This run uses the IHP SG13G2 PDK with a modified .lib file. The gates' delay, capacitance and power values were changed, so the results differ from those of the original IHP SG13G2. The other PDK files (.lef, .gds, wire RC) are unchanged.

===== src/rtl/regs_access_arbiter.sv =====
// Arbitrates the simple-dual-port register RAM between the AXI bridge, which can never be
// stalled, and the internal host FSMs, which use a req/gnt handshake.
module regs_access_arbiter #(
  parameter int ADDR_BITS = 5,
  parameter int DATA_BITS = 32
) (
  input  logic                   ACLK,
  input  logic                   ARESETN,
  input  logic [ADDR_BITS-1:0]   a_waddr,
  input  logic [DATA_BITS-1:0]   a_wdata,
  input  logic [DATA_BITS/8-1:0] a_wstb,
  input  logic                   a_wen,
  input  logic [ADDR_BITS-1:0]   a_raddr,
  input  logic                   a_ren,
  input  logic                   a_regen,
  output logic [DATA_BITS-1:0]   a_rdata,
  input  logic                   h_req,
  input  logic                   h_we,
  input  logic [ADDR_BITS-1:0]   h_addr,
  input  logic [DATA_BITS-1:0]   h_wdata,
  input  logic [DATA_BITS/8-1:0] h_wstb,
  output logic                   h_gnt,
  output logic [DATA_BITS-1:0]   h_rdata,
  output logic                   h_rvalid,
  output logic [ADDR_BITS-1:0]   ram_waddr,
  output logic [DATA_BITS-1:0]   ram_wdata,
  output logic [DATA_BITS/8-1:0] ram_wstb,
  output logic                   ram_we,
  output logic [ADDR_BITS-1:0]   ram_raddr,
  output logic                   ram_re,
  input  logic [DATA_BITS-1:0]   ram_rdata,
  output logic [1:0]             state
);

  // Handshake: h_req is held with stable h_we/h_addr/h_wdata/h_wstb until h_gnt is seen
  // high for one cycle; that cycle issues the RAM access. A host read returns h_rdata with
  // a one-cycle h_rvalid pulse two cycles after h_gnt. AXI accesses are never refused.
  typedef enum logic [1:0] {
    IDLE    = 2'd0,
    RD_WAIT = 2'd1,
    RD_DONE = 2'd2
  } state_t;

  state_t cur_state, nxt_state;
  logic   a_rd_pend;
  logic   h_wr_gnt, h_rd_gnt;

  assign state = cur_state;

  // A host read must also avoid the cycle where the AXI read data is being captured.
  assign h_wr_gnt = (cur_state == IDLE) && h_req && h_we && !a_wen;
  assign h_rd_gnt = (cur_state == IDLE) && h_req && !h_we && !a_ren && !a_rd_pend;

  always_comb begin
    nxt_state = cur_state;
    h_gnt     = 1'b0;
    ram_we    = 1'b0;
    ram_re    = 1'b0;
    ram_waddr = a_waddr;
    ram_wdata = a_wdata;
    ram_wstb  = a_wstb;
    ram_raddr = a_raddr;
    if (ARESETN) begin
      h_gnt  = h_wr_gnt || h_rd_gnt;
      ram_we = a_wen || h_wr_gnt;
      ram_re = a_ren || h_rd_gnt;
    end
    if (!a_wen) begin
      ram_waddr = h_addr;
      ram_wdata = h_wdata;
      ram_wstb  = h_wstb;
    end
    if (!a_ren) ram_raddr = h_addr;
    case (cur_state)
      IDLE:    if (h_rd_gnt) nxt_state = RD_WAIT;
      RD_WAIT: nxt_state = RD_DONE;
      RD_DONE: nxt_state = IDLE;
      default: nxt_state = IDLE;
    endcase
  end

  always_ff @(posedge ACLK or negedge ARESETN) begin
    if (!ARESETN) begin
      cur_state <= IDLE;
      a_rd_pend <= 1'b0;
      a_rdata   <= '0;
      h_rdata   <= '0;
      h_rvalid  <= 1'b0;
    end else begin
      cur_state <= nxt_state;
      if (a_ren)        a_rd_pend <= 1'b1;
      else if (a_regen) a_rd_pend <= 1'b0;
      if (a_regen) a_rdata <= ram_rdata;
      // RAM output for the host read is valid throughout RD_WAIT.
      if (cur_state == RD_WAIT) h_rdata <= ram_rdata;
      h_rvalid <= (cur_state == RD_WAIT);
    end
  end

endmodule

===== config.mk =====
export PLATFORM = ihp-sg13g2
export DESIGN_NAME = regs_access_arbiter
export DESIGN_NICKNAME = d
export VERILOG_FILES = /design/src/rtl/regs_access_arbiter.sv
export SDC_FILE = /design/constraint.sdc
export NUM_CORES = 1
export LEC_CHECK = 0
export ABC_AREA = 1
export BUFFER_PORTS_ARGS = -buffer_cell sg13g2_buf_2
export CORE_MARGIN = 25
export CORE_UTILIZATION = 39
export DETAILED_ROUTE_END_ITERATION = 6
export LIB_FILES = /design/modified/sg13g2_stdcell_typ_1p20V_25C.lib
export PLACE_DENSITY = 0.75
export SYNTH_ARGS = -nofsm -noshare
export SYNTH_HDL_FRONTEND = slang
export SYNTH_SLANG_ARGS = --single-unit

===== constraint.sdc =====
create_clock -name ACLK -period 0.8 [get_ports ACLK]
set_input_delay 0 -clock ACLK [delete_from_list [all_inputs] [get_ports ACLK]]
set_output_delay 0 -clock ACLK [all_outputs]
set_load 0.05 [all_outputs]

===== ihp-sg13g2_excerpts/config.mk =====
# Excerpt of ihp-sg13g2/config.mk
# A value set with ?= is a default, which the design's own settings replace.
export DONT_USE_CELLS += \
sg13g2_lgcp_1 \
sg13g2_sighold \
sg13g2_slgcp_1 \
sg13g2_dfrbp_2
export MIN_ROUTING_LAYER    ?= Metal2
export MAX_ROUTING_LAYER    ?= Metal5

===== ihp-sg13g2_excerpts/tech.lef =====
# Excerpt of ihp-sg13g2/lef/sg13g2_tech.lef
LAYER Metal1
  TYPE ROUTING ;
  DIRECTION HORIZONTAL ;
  PITCH 0.42 ;
  WIDTH 0.16 ;
END Metal1
LAYER Metal2
  TYPE ROUTING ;
  DIRECTION VERTICAL ;
  PITCH 0.48 ;
  WIDTH 0.20 ;
END Metal2
LAYER Metal3
  TYPE ROUTING ;
  DIRECTION HORIZONTAL ;
  PITCH 0.42 ;
  WIDTH 0.20 ;
END Metal3
LAYER Metal4
  TYPE ROUTING ;
  DIRECTION VERTICAL ;
  PITCH 0.48 ;
  WIDTH 0.20 ;
END Metal4
LAYER Metal5
  TYPE ROUTING ;
  DIRECTION HORIZONTAL ;
  PITCH 0.42 ;
  WIDTH 0.20 ;
END Metal5
# Excerpt of ihp-sg13g2/lef/sg13g2_stdcell.lef
SITE CoreSite
  CLASS CORE ;
  SIZE 0.48 BY 3.78 ;
END CoreSite

===== ihp-sg13g2_excerpts/setRC.tcl =====
# Excerpt of ihp-sg13g2/setRC.tcl
# kohm/um and pF/um, for estimates until the routed wires are extracted.
set_layer_rc -layer Metal2 -resistance 2.53519E-03 -capacitance 1.69121E-04
set_layer_rc -layer Metal3 -resistance 1.54329E-03 -capacitance 1.82832E-04
set_layer_rc -layer Metal4 -resistance 6.31424E-04 -capacitance 1.66454E-04
set_layer_rc -layer Metal5 -resistance 6.84051E-04 -capacitance 8.57431E-05
set_wire_rc -signal -resistance 2.07259E-03 -capacitance 1.73072E-04
set_wire_rc -clock -resistance 2.48603E-03 -capacitance 1.44812E-04

===== ihp-sg13g2_excerpts/modified/cells.lib =====
/* modified .lib: these are not the original PDK's values */
/* Excerpt of the modified library that the flow read. Cells: for some kinds of gate, the type with
   the most instances after synthesis of run 1. It also covers part of the worst setup path after
   synthesis of run 1. Some of that path's arcs have their delay table, with only the index points
   near the path's slews and loads. Further tables are examples, with their first few index points
   only. Everything else is left out. */
/* /design/modified/sg13g2_stdcell_typ_1p20V_25C.lib (modified) */
library (sg13g2_stdcell_typ_1p20V_25C) {
  delay_model : table_lookup;
  capacitive_load_unit (1,pf);
  leakage_power_unit : "1pW";
  time_unit : "1ns";
  voltage_unit : "1V";
  nom_voltage : 1.2;
  power_lut_template (POWER_7x7ds1) {
    variable_1 : input_transition_time;
    variable_2 : total_output_net_capacitance;
  }
  lu_table_template (TIMING_DELAY_7x7ds1) {
    variable_1 : input_net_transition;
    variable_2 : total_output_net_capacitance;
  }
  power_lut_template (passive_POWER_7x1ds1) {
    variable_1 : input_transition_time;
  }
  cell (sg13g2_a21oi_1) {
    area : 9.072;
    cell_leakage_power : 249.56;
    pin (Y) {
      direction : "output";
      function : "!((A1*A2)+B1)";
      max_capacitance : 0.3;
      timing () {
        related_pin : "A1";
        timing_sense : negative_unate;
        timing_type : combinational;
        cell_rise (TIMING_DELAY_7x7ds1) {
          index_1 ("0.0186, 0.0966");
          index_2 ("0.001, 0.0234, 0.039");
          values ( \
            "0.03659, 0.139388, 0.209614", \
            "0.0566653, 0.164706, 0.235263" \
          );
        }
      }
      internal_power () {
        related_pin : "B1";
        rise_power (POWER_7x7ds1) {
          index_1 ("0.0186, 0.0966, 0.174");
          index_2 ("0.001, 0.0234");
          values ( \
            "0.00156539, 0.00187772", \
            "0.0015239, 0.00170401", \
            "0.0016314, 0.00165057" \
          );
        }
      }
    }
    pin (A1) {
      direction : "input";
      capacitance : 0.00421949;
    }
    pin (A2) {
      direction : "input";
      capacitance : 0.00426929;
    }
    pin (B1) {
      direction : "input";
      capacitance : 0.00402961;
    }
  }
  cell (sg13g2_buf_2) {
    area : 9.072;
    cell_leakage_power : 441.154;
    pin (X) {
      direction : "output";
      function : "A";
      max_capacitance : 0.6;
      timing () {
        related_pin : "A";
        timing_sense : positive_unate;
        timing_type : combinational;
        cell_rise (TIMING_DELAY_7x7ds1) {
          index_1 ("0.0186, 0.0966");
          index_2 ("0.001, 0.0468, 0.078");
          values ( \
            "0.0454153, 0.102224, 0.137673", \
            "0.0757418, 0.133426, 0.168836" \
          );
        }
      }
    }
    pin (A) {
      direction : "input";
      capacitance : 0.00267165;
    }
  }
  cell (sg13g2_dfrbpq_1) {
    area : 48.9888;
    cell_leakage_power : 1077.19;
    pin (Q) {
      direction : "output";
      function : "IQ";
      max_capacitance : 0.3;
      timing () {
        related_pin : "CLK";
        timing_sense : non_unate;
        timing_type : rising_edge;
        cell_fall (TIMING_DELAY_7x7ds1) {
          index_1 ("0.0186, 0.0966");
          index_2 ("0.039, 0.0648");
          values ( \
            "0.170612, 0.210601", \
            "0.197122, 0.237091" \
          );
        }
      }
    }
    pin (CLK) {
      direction : "input";
      capacitance : 0.00254811;
      internal_power () {
        rise_power (passive_POWER_7x1ds1) {
          index_1 ("0.0186, 0.0966");
          values ( \
            "0.00762229, 0.00735574" \
          );
        }
      }
    }
    pin (D) {
      direction : "input";
      capacitance : 0.00130605;
    }
    pin (RESET_B) {
      direction : "input";
      capacitance : 0.00467973;
    }
    ff (IQ,IQN) {
      clear : "RESET_B'";
      clocked_on : "CLK";
      next_state : "D";
    }
  }
  cell (sg13g2_inv_1) {
    area : 5.4432;
    cell_leakage_power : 89.4645;
    pin (Y) {
      direction : "output";
      function : "!(A)";
      max_capacitance : 0.3;
      timing () {
        related_pin : "A";
        timing_sense : negative_unate;
        timing_type : combinational;
        cell_rise (TIMING_DELAY_7x7ds1) {
          index_1 ("0.0186, 0.0966, 0.174");
          index_2 ("0.001, 0.0234");
          values ( \
            "0.0242663, 0.100178", \
            "0.0470034, 0.150307", \
            "0.058362, 0.190015" \
          );
        }
      }
    }
    pin (A) {
      direction : "input";
      capacitance : 0.00278143;
    }
  }
  cell (sg13g2_mux2_1) {
    area : 18.144;
    cell_leakage_power : 337.484;
    pin (X) {
      direction : "output";
      function : "(!S*A0)+(S*A1)";
      max_capacitance : 0.3;
      timing () {
        related_pin : "A0";
        timing_sense : positive_unate;
        timing_type : combinational;
        cell_rise (TIMING_DELAY_7x7ds1) {
          index_1 ("0.0186, 0.0966, 0.174");
          index_2 ("0.001, 0.0234");
          values ( \
            "0.0645429, 0.122237", \
            "0.0935559, 0.151521", \
            "0.113299, 0.171994" \
          );
        }
      }
      internal_power () {
        related_pin : "S";
        rise_power (POWER_7x7ds1) {
          index_1 ("0.0186, 0.0966");
          index_2 ("0.001, 0.0234, 0.039");
          values ( \
            "0.00680758, 0.00709303, 0.00711365", \
            "0.00673907, 0.00701005, 0.00705385" \
          );
        }
      }
    }
    pin (A0) {
      direction : "input";
      capacitance : 0.00297519;
    }
    pin (A1) {
      direction : "input";
      capacitance : 0.00308653;
    }
    pin (S) {
      direction : "input";
      capacitance : 0.00540383;
    }
  }
  cell (sg13g2_nor2_1) {
    area : 7.2576;
    cell_leakage_power : 179.944;
    pin (Y) {
      direction : "output";
      function : "!(A+B)";
      max_capacitance : 0.3;
      timing () {
        related_pin : "A";
        timing_sense : negative_unate;
        timing_type : combinational;
        cell_fall (TIMING_DELAY_7x7ds1) {
          index_1 ("0.0186, 0.0966, 0.174");
          index_2 ("0.001, 0.0234");
          values ( \
            "0.0201176, 0.0613276", \
            "0.0411494, 0.0985976", \
            "0.0532103, 0.126916" \
          );
        }
      }
    }
    pin (A) {
      direction : "input";
      capacitance : 0.00316231;
    }
    pin (B) {
      direction : "input";
      capacitance : 0.00303582;
    }
  }
  cell (sg13g2_nor2_2) {
    area : 10.8864;
    pin (Y) {
      direction : "output";
      function : "!(A+B)";
      max_capacitance : 0.3;
      timing () {
        related_pin : "B";
        timing_sense : negative_unate;
        timing_type : combinational;
        cell_rise (TIMING_DELAY_7x7ds1) {
          index_1 ("0.0186, 0.0966, 0.174");
          index_2 ("0.001, 0.0234, 0.039");
          values ( \
            "0.0248487, 0.0794538, 0.11598", \
            "0.0412679, 0.106594, 0.14394", \
            "0.0497168, 0.12929, 0.16994" \
          );
        }
      }
    }
    pin (A) {
      direction : "input";
      capacitance : 0.00603545;
    }
    pin (B) {
      direction : "input";
      capacitance : 0.00582849;
    }
  }
  cell (sg13g2_nor2b_1) {
    area : 9.072;
    pin (Y) {
      direction : "output";
      function : "!(A+!B_N)";
      max_capacitance : 0.3;
      timing () {
        related_pin : "A";
        timing_sense : negative_unate;
        timing_type : combinational;
        cell_rise (TIMING_DELAY_7x7ds1) {
          index_1 ("0.0186, 0.0966");
          index_2 ("0.039, 0.0648");
          values ( \
            "0.206605, 0.325286", \
            "0.234914, 0.354046" \
          );
        }
      }
    }
    pin (A) {
      direction : "input";
      capacitance : 0.00304042;
    }
    pin (B_N) {
      direction : "input";
      capacitance : 0.00235657;
    }
  }
  cell (sg13g2_nor2b_2) {
    area : 12.7008;
    pin (Y) {
      direction : "output";
      function : "!(A+!B_N)";
      max_capacitance : 0.6;
      timing () {
        related_pin : "B_N";
        timing_sense : positive_unate;
        timing_type : combinational;
        cell_rise (TIMING_DELAY_7x7ds1) {
          index_1 ("0.0186, 0.0966, 0.174");
          index_2 ("0.001, 0.0468, 0.078");
          values ( \
            "0.0628458, 0.171186, 0.243024", \
            "0.0932672, 0.201702, 0.273768", \
            "0.113464, 0.222533, 0.294571" \
          );
        }
      }
    }
    pin (A) {
      direction : "input";
      capacitance : 0.00589852;
    }
    pin (B_N) {
      direction : "input";
      capacitance : 0.00278769;
    }
  }
  cell (sg13g2_or2_1) {
    area : 9.072;
    pin (X) {
      direction : "output";
      function : "(A+B)";
      max_capacitance : 0.3;
      timing () {
        related_pin : "A";
        timing_sense : positive_unate;
        timing_type : combinational;
        cell_fall (TIMING_DELAY_7x7ds1) {
          index_1 ("0.0186, 0.0966, 0.174");
          index_2 ("0.001, 0.0234");
          values ( \
            "0.062128, 0.105442", \
            "0.081799, 0.125664", \
            "0.0955387, 0.140531" \
          );
        }
      }
    }
    pin (A) {
      direction : "input";
      capacitance : 0.00239469;
    }
    pin (B) {
      direction : "input";
      capacitance : 0.00222821;
    }
  }
  cell (sg13g2_or3_1) {
    area : 12.7008;
    cell_leakage_power : 227.996;
    pin (X) {
      direction : "output";
      function : "(A+B+C)";
      max_capacitance : 0.3;
    }
    pin (A) {
      direction : "input";
      capacitance : 0.0025164;
    }
    pin (B) {
      direction : "input";
      capacitance : 0.0024518;
    }
    pin (C) {
      direction : "input";
      capacitance : 0.00233099;
    }
  }
}

# results with the modified .lib
After elaboration in Yosys (flattened, before gate mapping)
Index checks and enable logic that the tools add are counted.
- input port bits: 126
- latch bits: 0
- bits in registers: 68
- bits in writable memories: 0
- output and inout bits: 116
- bits in read-only memories: 0
- memories: 0
- shift operators: 0
- multipliers: 0
- magnitude comparators: 0
- multiplexer cells: 11
- reduce and logical (&&, ||, !) cells: 15
- equality and inequality tests: 2
- bitwise logic cells: 0
- add/sub/neg operators: 0
- div/mod/pow operators: 0
- operators by type and width (operator ; count):
    32-bit 2-to-1 mux ; 1
    5-bit 2-to-1 mux ; 2
    1-bit logical AND ; 6
    1-bit 2-to-1 mux ; 5
    1-bit logical NOT ; 4
    4-bit 2-to-1 mux ; 1
    2-bit one-hot mux with 2 select lines ; 1
    1-bit logical OR ; 3
    2-bit by 1-bit equality test with 1-bit output (second input constant) ; 1
    2-bit logical NOT ; 1
    2-bit 2-to-1 mux ; 1
    2-bit inequality test (second input constant) ; 1
    2-bit nonzero test ; 1

Longest topological paths before layout
Gate-level depths: netlist of run 1.
- word-level depth: 7
- gate-level depth with buffers: 5
- gate-level depth less buffers: 5

Worst setup path after synthesis of run 1
Ideal clock, no wire load.
- path kind: reg2out
- from: register cur_state[1] (netlist: state[1])
- to: output port h_gnt
- slack: 0.080 ns
- stages on the path, launching flop included: 6
- required time: 0.800 ns
- arrival: 0.720 ns
- path through: dfrbpq_1 > or2_1 > nor2_2 > nor2b_2 > nor2_1 > nor2b_1
- cells in the longest elaborated chain, start to end: 7
- elaborated cells between the ends (all ways): 9
- RTL lines (item ; line ; text):
    start, declared ; 44 ; state_t cur_state, nxt_state;
    start signal, assigned ; 90 ; cur_state <= nxt_state;
    2-bit logical NOT * ; 51, 52 ;
    1-bit logical AND * ; 51, 52 ;
    1-bit logical AND (3 in series) ; 52 ; assign h_rd_gnt = (cur_state == IDLE) && h_req && !h_we && !a_ren && !a_rd_pend;
    1-bit logical OR * ; 64 ; h_gnt = h_wr_gnt || h_rd_gnt;
    1-bit 2-to-1 mux * ; 63 ; if (ARESETN) begin
    end, declared ; 22 ; output logic h_gnt,
Mark *: on every way between the ends. The rest lies on a longest branch, timed or not.

Final worst setup path of run 1
- from: register cur_state[0] (netlist: state[0])
- to: register cur_state[0] (netlist: state[0])
- cells in the longest elaborated chain, start to end: 6
- elaborated cells between the ends (all ways): 8
- RTL lines (item ; line):
    2-bit logical NOT ; 52, 74
    1-bit logical AND (4 in series) ; 52
    2-bit inequality test (no line) ; n/a
Parallel ways exist; a longest one is shown, timed or not.
A chain may end at the register's enable or synchronous reset.

Cells and area after synthesis of run 1, for the excerpt's cell types
- instances and area (library cell ; count ; area (um^2)):
    dfrbpq_1 ; 68 ; 3331.2
    nor2_1 ; 68 ; 493.5
    a21oi_1 ; 65 ; 589.7
    mux2_1 ; 46 ; 834.6
    inv_1 ; 36 ; 196.0
    buf_2 ; 7 ; 63.5
    nor2b_2 ; 2 ; 25.4
    nor2b_1 ; 2 ; 18.1
    or3_1 ; 1 ; 12.7
    nor2_2 ; 1 ; 10.9
    or2_1 ; 1 ; 9.1
    types not in the excerpt (5) ; 15 ; 259.5
    all cells ; 312 ; 5844.2

Cell delays on the worst setup path before layout of run 1
Ideal clock, no wire load.
- path kind: reg2out
- launch clock arrival: 0.0000 ns
- arcs (library cell ; timing arc ; transitions ; input transition (ns) ; output load (pF) ; cell delay (ns) ; output arrival (ns)):
    dfrbpq_1 ; CLK->Q ; rise->fall ; 0.0000 ; 0.0611 ; 0.1986 ; 0.1986
    or2_1 ; A->X ; fall->fall ; 0.1337 ; 0.0085 ; 0.1033 ; 0.3019
    nor2_2 ; B->Y ; fall->rise ; 0.0309 ; 0.0070 ; 0.0426 ; 0.3444
    nor2b_2 ; B_N->Y ; rise->rise ; 0.0391 ; 0.0075 ; 0.0863 ; 0.4307
    nor2_1 ; A->Y ; rise->fall ; 0.0404 ; 0.0030 ; 0.0300 ; 0.4607
    nor2b_1 ; A->Y ; fall->rise ; 0.0250 ; 0.0500 ; 0.2596 ; 0.7203
- arrival: 0.7203 ns
- required time: 0.8000 ns
- slack: 0.0797 ns

# results with the modified .lib
==> impl_metrics.env, run 1 <==
export IMPL_outcome="finished, violations left"
export IMPL_violations="fanout limit"
export IMPL_ir_worst_vdd_v=0.0197
export IMPL_synth_top_area_share=0.570
export IMPL_p_leak_uw=0.672
export IMPL_crit_buf_inv=7
export IMPL_placedCellCount=581
export IMPL_die_w_um=172
export IMPL_crit_top_cell="buf_1"
export IMPL_drt_wl_total_um=19700
export IMPL_metal2_usage=0.220
export IMPL_reg2reg_to="state[0]"
export IMPL_grt_antenna_before_repair=0
export IMPL_fmax_mhz=1290
export IMPL_avgRoutedWirePerCell_um=30.1
export IMPL_setup_viol_count_final=0
export IMPL_layout_cells_non_filler=656
export IMPL_rsz0062_at_grt="yes"
export IMPL_cts_clk_slew_worst_paths_ns=0.03
export IMPL_use_metal4=0.000767
export IMPL_drv_fanout=1
export IMPL_path_max_fanout=3
export IMPL_syn_inst=312
export IMPL_netlist_area_sq_um=5840
export IMPL_critPathArrivalTime_ns=0.96
export IMPL_overflow=0
export IMPL_finalCritPeriodShare=0.970
export IMPL_max_slew_worst_pin_slew_ns=0.183
export IMPL_skew_ns=0.00362
export IMPL_drcViolationCount=0
export IMPL_r2r_worst_path_cells=10
export IMPL_synth_nets=438
export IMPL_hpwl_um=16400
export IMPL_dr_first_iter_drc_count=169
export IMPL_r2r_slack_ns=0.02
export IMPL_synth_area_top_cells="dfrbpq_1, mux2_1, a21oi_1, nor2_1, inv_1"
export IMPL_final_util=0.656
export IMPL_maxCapViolCount=0
export IMPL_synth_seq_cells=68
export IMPL_power_per_cell_area_nw_per_um2=965
export IMPL_nets=772
export IMPL_syn_avg_cell_area_sq_um=18.7
export IMPL_metal2_length_um=10200
export IMPL_cp_slowest_cell="dfrbpq_2"
export IMPL_cpPeakStageDelay_ns=0.13
export IMPL_hold_class="in -> async"
export IMPL_dieHeight_um=172
export IMPL_cp_required_ns=0.98
export IMPL_top_usage_layer="Metal2"
export IMPL_drt_pass1_iterations=5
export IMPL_netlist_top_cells_count="dfrbpq_1, nor2_1, a21oi_1"
export IMPL_cts_htree_levels=4
export IMPL_cp_endpoint="state[0]"
export IMPL_use_metal3=0.145
export IMPL_finalCriticalPeriod_ns=0.776
export IMPL_rows=31
export IMPL_num_tap_cells=0
export IMPL_cts_tree="built"
export IMPL_synth_top_area_cell="dfrbpq_1"
export IMPL_antenna_diode_count=0
export IMPL_cts_buffers=17
export IMPL_drive_gt1_frac=0.451
export IMPL_wl_metal3_um=9180
export IMPL_path_cells="or2_1, nor2_2, nor2b_2, buf_2, buf_1, buf_1, buf_1, buf_1, buf_1, buf_1"
export IMPL_ios=242
export IMPL_tns_ns=0
export IMPL_post_place_ws_ns=0.136
export IMPL_num_vias=3284
export IMPL_start_util=0.409
export IMPL_grt_first_pass_wirelength_um=28200
export IMPL_gr_usage_all_layers=0.0894
export IMPL_path_delay_family="buffers and inverters"
export IMPL_critPathLaunch="state[0]"
export IMPL_drv_slew=0
export IMPL_dieArea_sq_um=29700
export IMPL_synthFlopType="dfrbpq_1"
export IMPL_synthToLayoutAreaGrowth_pct=60.3
export IMPL_end_kind="flop"
export IMPL_wl_metal4_um=327
export IMPL_portBuffers=241
export IMPL_clockRootBuffer="buf_4"
export IMPL_synth_seq_area_share=0.570
export IMPL_clk_path_buf_depth=2
export IMPL_clkSinkCount=68
export IMPL_slew_headroom=0.927
export IMPL_core_region_area_sq_um=14300
export IMPL_reg2reg_from="state[0]"
export IMPL_final_hold_viol_count=0
export IMPL_timing_final_ws_setup_ns=0.0240
export IMPL_path_depth=10
export IMPL_ant_nets=0
export IMPL_grt_max_degree=17
export IMPL_viasPerCell=5.01
export IMPL_grt_pass1_vias=3536
export IMPL_crit_type="reg -> reg"
export IMPL_netlist_cell_type_count=16
export IMPL_total_power_uw=9040
export IMPL_yosys_warnings=1
export IMPL_worst_setup_path_start_kind="flop"
export IMPL_place_congestion=0.654
export IMPL_insertion_delay_ns=0.26
==> where the power goes <==
group          internal [uW]  total, uW  switching (uW)
logic                    840       2680            1840
registers               3520       3700             183
clock network           1730       2660             934
total                   6090       9040            2960
==> flip-flops by register name (all words and copies together) (netlist names) <==
| name | cells |
|---|---|
| a_rdata | 32 |
| a_rd_pend | 1 |
| state | 2 |
| h_rvalid | 1 |
| h_rdata | 32 |
==> cells by family after synthesis <==
family	share of synthesized area
buffers and inverters	0.0848
AND/OR/NAND/NOR	0.0993
multiplexers	0.143
flip-flops	0.570
AO/OA/AOI/OAI	0.103
==> layout by cell type (no fill, tap or decap) <==
| cell type | Yosys | layout |
|---|---|---|
| buf_2 | 7 | 263 |
| a21oi_2 | 0 | 1 |
| nor2b_1 | 2 | 1 |
| mux2_1 | 46 | 46 |
| or2_1 | 1 | 1 |
| dfrbpq_2 | 0 | 2 |
| nor2b_2 | 2 | 3 |
| dlygate4sd3_1 | 0 | 35 |
| or3_1 | 1 | 1 |
| a21oi_1 | 65 | 64 |
| buf_8 | 6 | 21 |
| a21o_1 | 1 | 1 |
| nor2_1 | 68 | 66 |
| dfrbpq_1 | 68 | 66 |
| nor4_2 | 0 | 1 |
| buf_4 | 6 | 2 |
| inv_1 | 36 | 36 |
| buf_1 | 1 | 43 |
| nor2_2 | 1 | 3 |
==> metal layers <==
layer,up-vias,share of wire
Metal5,-,0.00030
Metal4,2,0.017
Metal3,53,0.47
Metal2,1482,0.52
Metal1,1747,-
==> repair_timing <==
| action | 4_1_cts | 5_1_grt |
|---|---|---|
| hold endpoints to repair | 66 | 0 |
| pin swaps | 3 | 1 |
| hold buffers | 35 | 0 |
| endpoints found under the setup margin | 2 | 4 |
| gates resized for setup | 9 | 5 |
| setup buffers | 12 | 1 |
==> worst min path at each step <==
stage,to,cells after the start,slack [ns],from
after CTS,a_rd_pend,2,0.19,ARESETN
after floorplan,a_rd_pend,0,0.07,ARESETN
after detailed placement,state[0],3,0.16,h_we
after global placement,state[0],3,0.16,h_we
after global routing,a_rd_pend,2,0.19,ARESETN
final,a_rd_pend,2,0.20,ARESETN
==> metrics by stage <==
stage / hold slack, ns / cell area, sq um
2_1_floorplan: 0.0679 / 5840
3_3_place_gp: 0.164 / 8140
3_5_place_dp: 0.162 / 8140
4_1_cts: 0.191 / 9350
5_1_grt: 0.190 / 9370
6_report: 0.197 / 9370
==> final cells by class <==
| type | count | area, sq um |
|---|---|---|
| Sequential cell | 68 | 3330 |
| Inverter | 36 | 196 |
| Fill cell | 696 | 4920 |
| Clock buffer | 29 | 501 |
| Multi-Input combinational cell | 188 | 2040 |
| Timing Repair Buffer | 335 | 3290 |
Note: power is estimated with default switching activity, not from simulation.
==> run 2: changes to the inputs <==
--- a/config.mk
+++ b/config.mk
@@ -7,7 +7,6 @@
 export LEC_CHECK = 0
 export ABC_AREA = 1
 export BUFFER_PORTS_ARGS = -buffer_cell sg13g2_buf_2
-export CORE_MARGIN = 25
 export CORE_UTILIZATION = 39
 export DETAILED_ROUTE_END_ITERATION = 6
 export LIB_FILES = /design/modified/sg13g2_stdcell_typ_1p20V_25C.lib
# results with the modified .lib
==> run 2 against run 1 <==
The flow finishes with violations (fanout limit, setup timing). Utilization down 2.2 points. Final area down 0.21%. Routed wire length down 8.4%. Sequential power about the same. Critical path depth down 3. Via count up 0.18%. Clock power about the same. Count of clock-buffer cells in the layout unchanged. Critical endpoint is now ram_re.
==> impl_metrics.env, run 2 (synthesis results as in run 1) <==
export IMPL_placed_area_sq_um=8120
export IMPL_core_region_area_sq_um=14700
export IMPL_rows=32
export IMPL_setup_viol_count_final=2
export IMPL_crit_type="reg -> out"
export IMPL_clkSinkCount=68
export IMPL_max_slew_worst_pin_slew_ns=0.181
export IMPL_grt_max_degree=17
export IMPL_finalCritPeriodShare=1.06
export IMPL_netSwitchingFraction=0.326
export IMPL_cp_required_ns=0.80
export IMPL_gr_usage_all_layers=0.0976
export IMPL_timing_final_ws_setup_ns=-0.0461
export IMPL_num_tap_cells=0
export IMPL_share_comb_of_total_power=0.292
export IMPL_final_hold_viol_count=0
export IMPL_drt_wl_total_um=18100
export IMPL_maxCapViolCount=0
export IMPL_dieHeight_um=157
export IMPL_ant_nets=0
export IMPL_cp_slowest_cell="dfrbpq_2"
export IMPL_p_switching_uw=2940
export IMPL_drv_slew=0
export IMPL_dieArea_sq_um=24800
export IMPL_nets=767
export IMPL_fmax_mhz=1180
export IMPL_cts_buffers=17
export IMPL_grt_antenna_before_repair=0
export IMPL_finalCriticalPeriod_ns=0.846
export IMPL_end_kind="output port"
export IMPL_grt_first_pass_wirelength_um=26400
export IMPL_layout_common_cells="buf_2, dfrbpq_1, a21oi_1, nor2_1, mux2_1"
export IMPL_metal2_length_um=9810
export IMPL_p_leak_uw=0.720
export IMPL_r2r_worst_path_cells=10
export IMPL_clockRootBuffer="buf_4"
export IMPL_tns_ns=-0.0803
export IMPL_viasPerCell=5.05
export IMPL_avgRoutedWirePerCell_um=27.8
export IMPL_fill_cells=726
export IMPL_p_seq_frac=0.411
export IMPL_stdcell_area_sq_um=9350
export IMPL_cts_clk_slew_worst_paths_ns=0.03
export IMPL_hpwl_um=14200
export IMPL_reg2reg_from="state[1]"
export IMPL_num_vias=3290
export IMPL_cts_htree_levels=4
export IMPL_reg2reg_to="state[0]"
export IMPL_worst_setup_path_start_kind="flop"
export IMPL_wl_metal3_um=8030
export IMPL_hold_class="in -> reg"
export IMPL_grt_pass1_vias=3608
export IMPL_violations="fanout limit, setup timing"
export IMPL_drt_pass1_iterations=4
export IMPL_ir_worst_vdd_v=0.0146
export IMPL_place_congestion=0.663
export IMPL_worst_hold_path_num_cells=4
export IMPL_min_to="h_rdata[23]"
export IMPL_crit_top_cell="nor2_2"
export IMPL_path_max_fanout=2
export IMPL_insertion_delay_ns=0.27
export IMPL_drive_gt1_frac=0.461
export IMPL_layout_commonest_cell="buf_2"
export IMPL_slew_headroom=0.928
export IMPL_outcome="finished, violations left"
export IMPL_antenna_diode_count=0
export IMPL_portBuffers=241
export IMPL_drcViolationCount=0
export IMPL_overflow=0
export IMPL_rsz0062_at_grt="yes"
export IMPL_r2r_slack_ns=0.01
export IMPL_die_w_um=157
export IMPL_synthToLayoutAreaGrowth_pct=60.0
export IMPL_hp_start="ram_rdata[23]"
export IMPL_critPathArrivalTime_ns=0.85
export IMPL_skew_ns=0.00775
export IMPL_ios=242
export IMPL_clk_path_buf_depth=2
export IMPL_wl_metal4_um=234
export IMPL_power_per_cell_area_nw_per_um2=965
export IMPL_start_util=0.396
export IMPL_post_place_ws_ns=0.125
export IMPL_path_cells="or2_1, nor2_2, nor2b_2, buf_2, nor2_2, nor2_2, buf_8"
export IMPL_cts_tree="built"
export IMPL_top_layer="Metal4"
export IMPL_total_power_uw=9020
export IMPL_internal_power_uw=6080
export IMPL_clockPowerShare=0.296
export IMPL_dr_first_iter_drc_count=177
export IMPL_drv_fanout=1
export IMPL_cpPeakStageDelay_ns=0.13
[run 2: cell types whose count changed in the layout (fill, tap and decap cells not counted), sizes merged]
cell | before | now
buf | 329 | 324
[run 2: metal layers]
metal,vias up,track usage
Metal5,-,0
Metal1,1743,-
Metal2,1513,0.247
Metal3,34,0.154
Metal4,0,0
[run 2: per-stage QoR]
stage,util,hold WS (ns),std cells
6_report,0.634,0.208,651
5_1_grt,0.634,0.190,651
4_1_cts,0.632,0.199,650
3_5_place_dp,0.551,0.164,575
3_3_place_gp,0.551,0.161,575
2_1_floorplan,-,0.0679,312
[run 2: how the worst max path moves through the flow]
stage	start	endpoint	slack, ns
floorplan	state[1]	h_gnt	0.08
global placement	state[0]	h_rdata[10]	0.17
detailed placement	state[0]	h_rdata[18]	0.13
CTS	state[0]	h_gnt	-0.03
global route	state[1]	ram_re	-0.1
finish	state[1]	ram_re	-0.05
[run 2: timing repair]
action	4_1_cts	5_1_grt
hold buffers	35	0
endpoints found under the hold margin	70	0
gates resized for setup	8	11
setup endpoints to repair	2	4
pin swaps	3	3
setup buffers	11	2
[run 2: power groups by stage]
stage                     logic [uW]  clock network (uW)  registers, uW
after floorplan                  735                   0           4530
after global placement          2450                   0           3720
after detailed placement        2510                   0           3730
after CTS                       2630                2710           3710
after global routing            2780                2870           3750
final                           2640                2670           3710
[run 2: worst max-delay path, delay by kind of cell, from the launching register on]
family        cells  cell delay [ns]
simple gates      5             0.31
buf+inv           2             0.15
flops             1             0.13
[run 2: final cells by class]
cell class | instances | area [sq um] | share of cell area
clock buffers | 29 | 501 | 0.0536
inverters | 36 | 196 | 0.0210
multi-input cells | 188 | 2030 | 0.217
flip-flops and latches | 68 | 3330 | 0.357
repair buffers | 330 | 3290 | 0.351
==> run 3: changes to the inputs <==
--- a/config.mk
+++ b/config.mk
@@ -5,12 +5,12 @@
 export SDC_FILE = /design/constraint.sdc
 export NUM_CORES = 1
 export LEC_CHECK = 0
-export ABC_AREA = 1
+export ABC_AREA = 0
 export BUFFER_PORTS_ARGS = -buffer_cell sg13g2_buf_2
-export CORE_UTILIZATION = 39
+export CORE_UTILIZATION = 47
 export DETAILED_ROUTE_END_ITERATION = 6
 export LIB_FILES = /design/modified/sg13g2_stdcell_typ_1p20V_25C.lib
-export PLACE_DENSITY = 0.75
+export PLACE_DENSITY = 0.86
 export SYNTH_ARGS = -nofsm -noshare
 export SYNTH_HDL_FRONTEND = slang
 export SYNTH_SLANG_ARGS = --single-unit
==> constraint.sdc (replaced) <==
create_clock -name ACLK -period 1.05 [get_ports ACLK]
set_input_delay 0 -clock ACLK [delete_from_list [all_inputs] [get_ports ACLK]]
set_output_delay 0 -clock ACLK [all_outputs]
set_load 0.05 [all_outputs]
# results with the modified .lib
==> run 3 against run 2 <==
The run ends with fanout limit unresolved. Combinational power decreased by 19%. Sequential power decreased by 20%. Routed wire length decreased by 1.6%. Worst setup slack improved by 0.20 ns. Global-route usage increased by 1.5 points. Register-to-register slack improved by 0.26 ns. Count of clock-buffer cells in the layout unchanged. Final cell count decreased by 18%.
==> impl_metrics.env, run 3 <==
export IMPL_netlist_cell_type_count=20
export IMPL_grt_pass1_vias=3148
export IMPL_finalCriticalPeriod_ns=0.896
export IMPL_synth_seq_cells=68
export IMPL_dieHeight_um=146
export IMPL_post_place_ws_ns=0.298
export IMPL_p_leak_uw=0.513
export IMPL_ios=242
export IMPL_ant_nets=0
export IMPL_netlist_top_cells_count="mux2_1, dfrbpq_1, buf_4"
export IMPL_num_tap_cells=0
export IMPL_final_hold_viol_count=0
export IMPL_rows=29
export IMPL_top_usage_layer="Metal2"
export IMPL_yosys_warnings=1
export IMPL_power_per_cell_area_nw_per_um2=791
export IMPL_avgRoutedWirePerCell_um=33.3
export IMPL_nets=650
export IMPL_hp_start="ram_rdata[18]"
export IMPL_place_congestion=0.655
export IMPL_drcViolationCount=0
export IMPL_setup_viol_count_final=0
export IMPL_layout_commonest_cell="buf_2"
export IMPL_maxCapViolCount=0
export IMPL_grt_first_pass_wirelength_um=26000
export IMPL_cts_resized=0
export IMPL_fmax_mhz=1120
export IMPL_synth_nets=335
export IMPL_end_kind="output port"
export IMPL_start_util=0.479
export IMPL_violations="fanout limit"
export IMPL_tns_ns=0
export IMPL_worst_setup_path_start_kind="flop"
export IMPL_num_vias=2849
export IMPL_outcome="finished, violations left"
export IMPL_holdWs_ns=0.185
export IMPL_gr_usage_all_layers=0.113
export IMPL_grt_max_degree=17
export IMPL_metal2_usage=0.294
export IMPL_layout_cells_non_filler=534
export IMPL_layout_common_cells="buf_2, mux2_1, dfrbpq_1"
export IMPL_dieArea_sq_um=21300
export IMPL_internal_power_uw=4830
export IMPL_p_switching_uw=2300
export IMPL_synth_most_common_cell="mux2_1"
export IMPL_timing_final_ws_setup_ns=0.154
export IMPL_placed_area_sq_um=7920
export IMPL_clockPowerShare=0.287
export IMPL_drt_pass1_iterations=4
export IMPL_skew_ns=0.00543
export IMPL_path_max_fanout=4
export IMPL_slew_headroom=0.922
export IMPL_synthToLayoutAreaGrowth_pct=55.6
export IMPL_synth_top_area_cell="dfrbpq_1"
export IMPL_synthFlopType="dfrbpq_1"
export IMPL_critPathLaunch="state[1]"
export IMPL_core_region_area_sq_um=12100
export IMPL_cts_htree_levels=4
export IMPL_syn_inst=209
export IMPL_stdcell_area_sq_um=9030
export IMPL_use_metal4=0.00173
export IMPL_crit_type="reg -> out"
export IMPL_clkSinkCount=68
export IMPL_synth_top_area_share=0.574
export IMPL_netlist_area_sq_um=5800
export IMPL_dr_first_iter_drc_count=196
export IMPL_critPathArrivalTime_ns=0.90
export IMPL_crit_buf_inv=1
export IMPL_viasPerCell=5.34
export IMPL_use_metal3=0.171
export IMPL_path_delay_family="simple AND/OR/NAND/NOR gates"
export IMPL_synth_area_top_cells="dfrbpq_1, mux2_1, buf_16, buf_8, buf_4"
export IMPL_cts_setup_buffers=0
export IMPL_finalCritPeriodShare=0.853
export IMPL_synth_seq_area_share=0.574
export IMPL_cp_required_ns=1.05
export IMPL_max_slew_worst_pin_slew_ns=0.194
export IMPL_overflow=0
export IMPL_reg2reg_from="state[0]"
export IMPL_grt_antenna_before_repair=0
export IMPL_rsz0062_at_grt="no"
export IMPL_cpPeakStageDelay_ns=0.18
export IMPL_share_comb_of_total_power=0.298
export IMPL_clk_path_buf_depth=2
export IMPL_cts_buffers=17
export IMPL_drv_slew=0
export IMPL_clockRootBuffer="buf_4"
export IMPL_portBuffers=241
export IMPL_insertion_delay_ns=0.26
export IMPL_placedCellCount=468
export IMPL_syn_avg_cell_area_sq_um=27.8
export IMPL_cp_slowest_cell="nand3_1"
export IMPL_cts_clk_slew_worst_paths_ns=0.03
export IMPL_hold_class="in -> reg"
export IMPL_drv_fanout=1
export IMPL_netSwitchingFraction=0.323
export IMPL_drive_gt1_frac=0.524
export IMPL_cts_tree="built"
export IMPL_die_w_um=146
export IMPL_hpwl_um=13700
export IMPL_path_cells="nor2_2, nand3_1, o21ai_1, buf_2"
export IMPL_p_seq_frac=0.414
export IMPL_antenna_diode_count=0
export IMPL_drt_wl_total_um=17800
export IMPL_ir_worst_vdd_v=0.0102
==> run 3: cell count changes in the layout (fill, tap and decap cells not counted), moves of 5 or more <==
cell,previous run,this run
buf_2,266,257
a21oi_1,65,1
buf_1,33,27
nor2_1,65,1
inv_1,36,2
mux2_1,46,107
buf_8,22,17
==> run 3: power groups by stage <==
stage / registers, uW / logic, uW / clock network, uW
detailed placement: 2960 / 2030 / 0
global placement: 2950 / 2000 / 0
floorplan: 3650 / 582 / 0
global route: 2990 / 2220 / 2190
CTS: 2950 / 2120 / 2030
finish: 2960 / 2130 / 2050
==> run 3: layout make-up <==
cell class | count | area [sq um]
Sequential cell | 68 | 3330
Fill cell | 461 | 3070
Timing Repair Buffer | 310 | 3050
Multi-Input combinational cell | 125 | 2140
Clock buffer | 29 | 501
Inverter | 2 | 10.9
==> run 3: stage by stage <==
| stage | utilization | power, uW |
|---|---|---|
| final | 0.746 | 7140 |
| after global routing | 0.746 | 7400 |
| after CTS | 0.746 | 7110 |
| after detailed placement | 0.655 | 4990 |
| after global placement | 0.655 | 4950 |
| after floorplan | - | 4230 |
==> run 3: what timing repair did <==
item	4_1_cts	5_1_grt
endpoints found under the setup margin	0	0
endpoints found under the hold margin	67	0
hold buffers	37	0
==> run 3: worst reg2reg max path, stage delays in order, from the launching register on <==
cell      delay, ns
dfrbpq_1       0.15
nor2b_2        0.15
buf_8          0.09
buf_1          0.14
mux2_1         0.17
==> run 3: cell families (layout without fill, tap and decap cells) <==
| group | after synthesis | after routing | share of synthesized area |
|---|---|---|---|
| DFF | 68 | 68 | 0.574 |
| muxes | 110 | 110 | 0.345 |
| AOI/OAI and AO/OA | 4 | 4 | 0.00688 |
| and+or+nand+nor | 11 | 11 | 0.0169 |
| buffers and inverters | 16 | 341 | 0.0569 |
==> run 3: path summary, 6_finish.rpt <==
kind / to / slack, ns / cells past startpoint
setup / recovery: ram_re / 0.15 / 4
min in group asynchronous: a_rdata[21] / 0.22 / 2
hold reg to reg: state[1] / 0.21 / 1
setup reg to reg: h_rdata[16] / 0.27 / 4
hold / removal: h_rdata[18] / 0.19 / 3
max in group asynchronous: h_rdata[1] / 0.44 / 4
==> run 3: metal layers <==
metal	wire, um	up-vias
Metal1	-	1448
Metal2	9810	1340
Metal3	7640	59
Metal4	328	2
Metal5	7	-
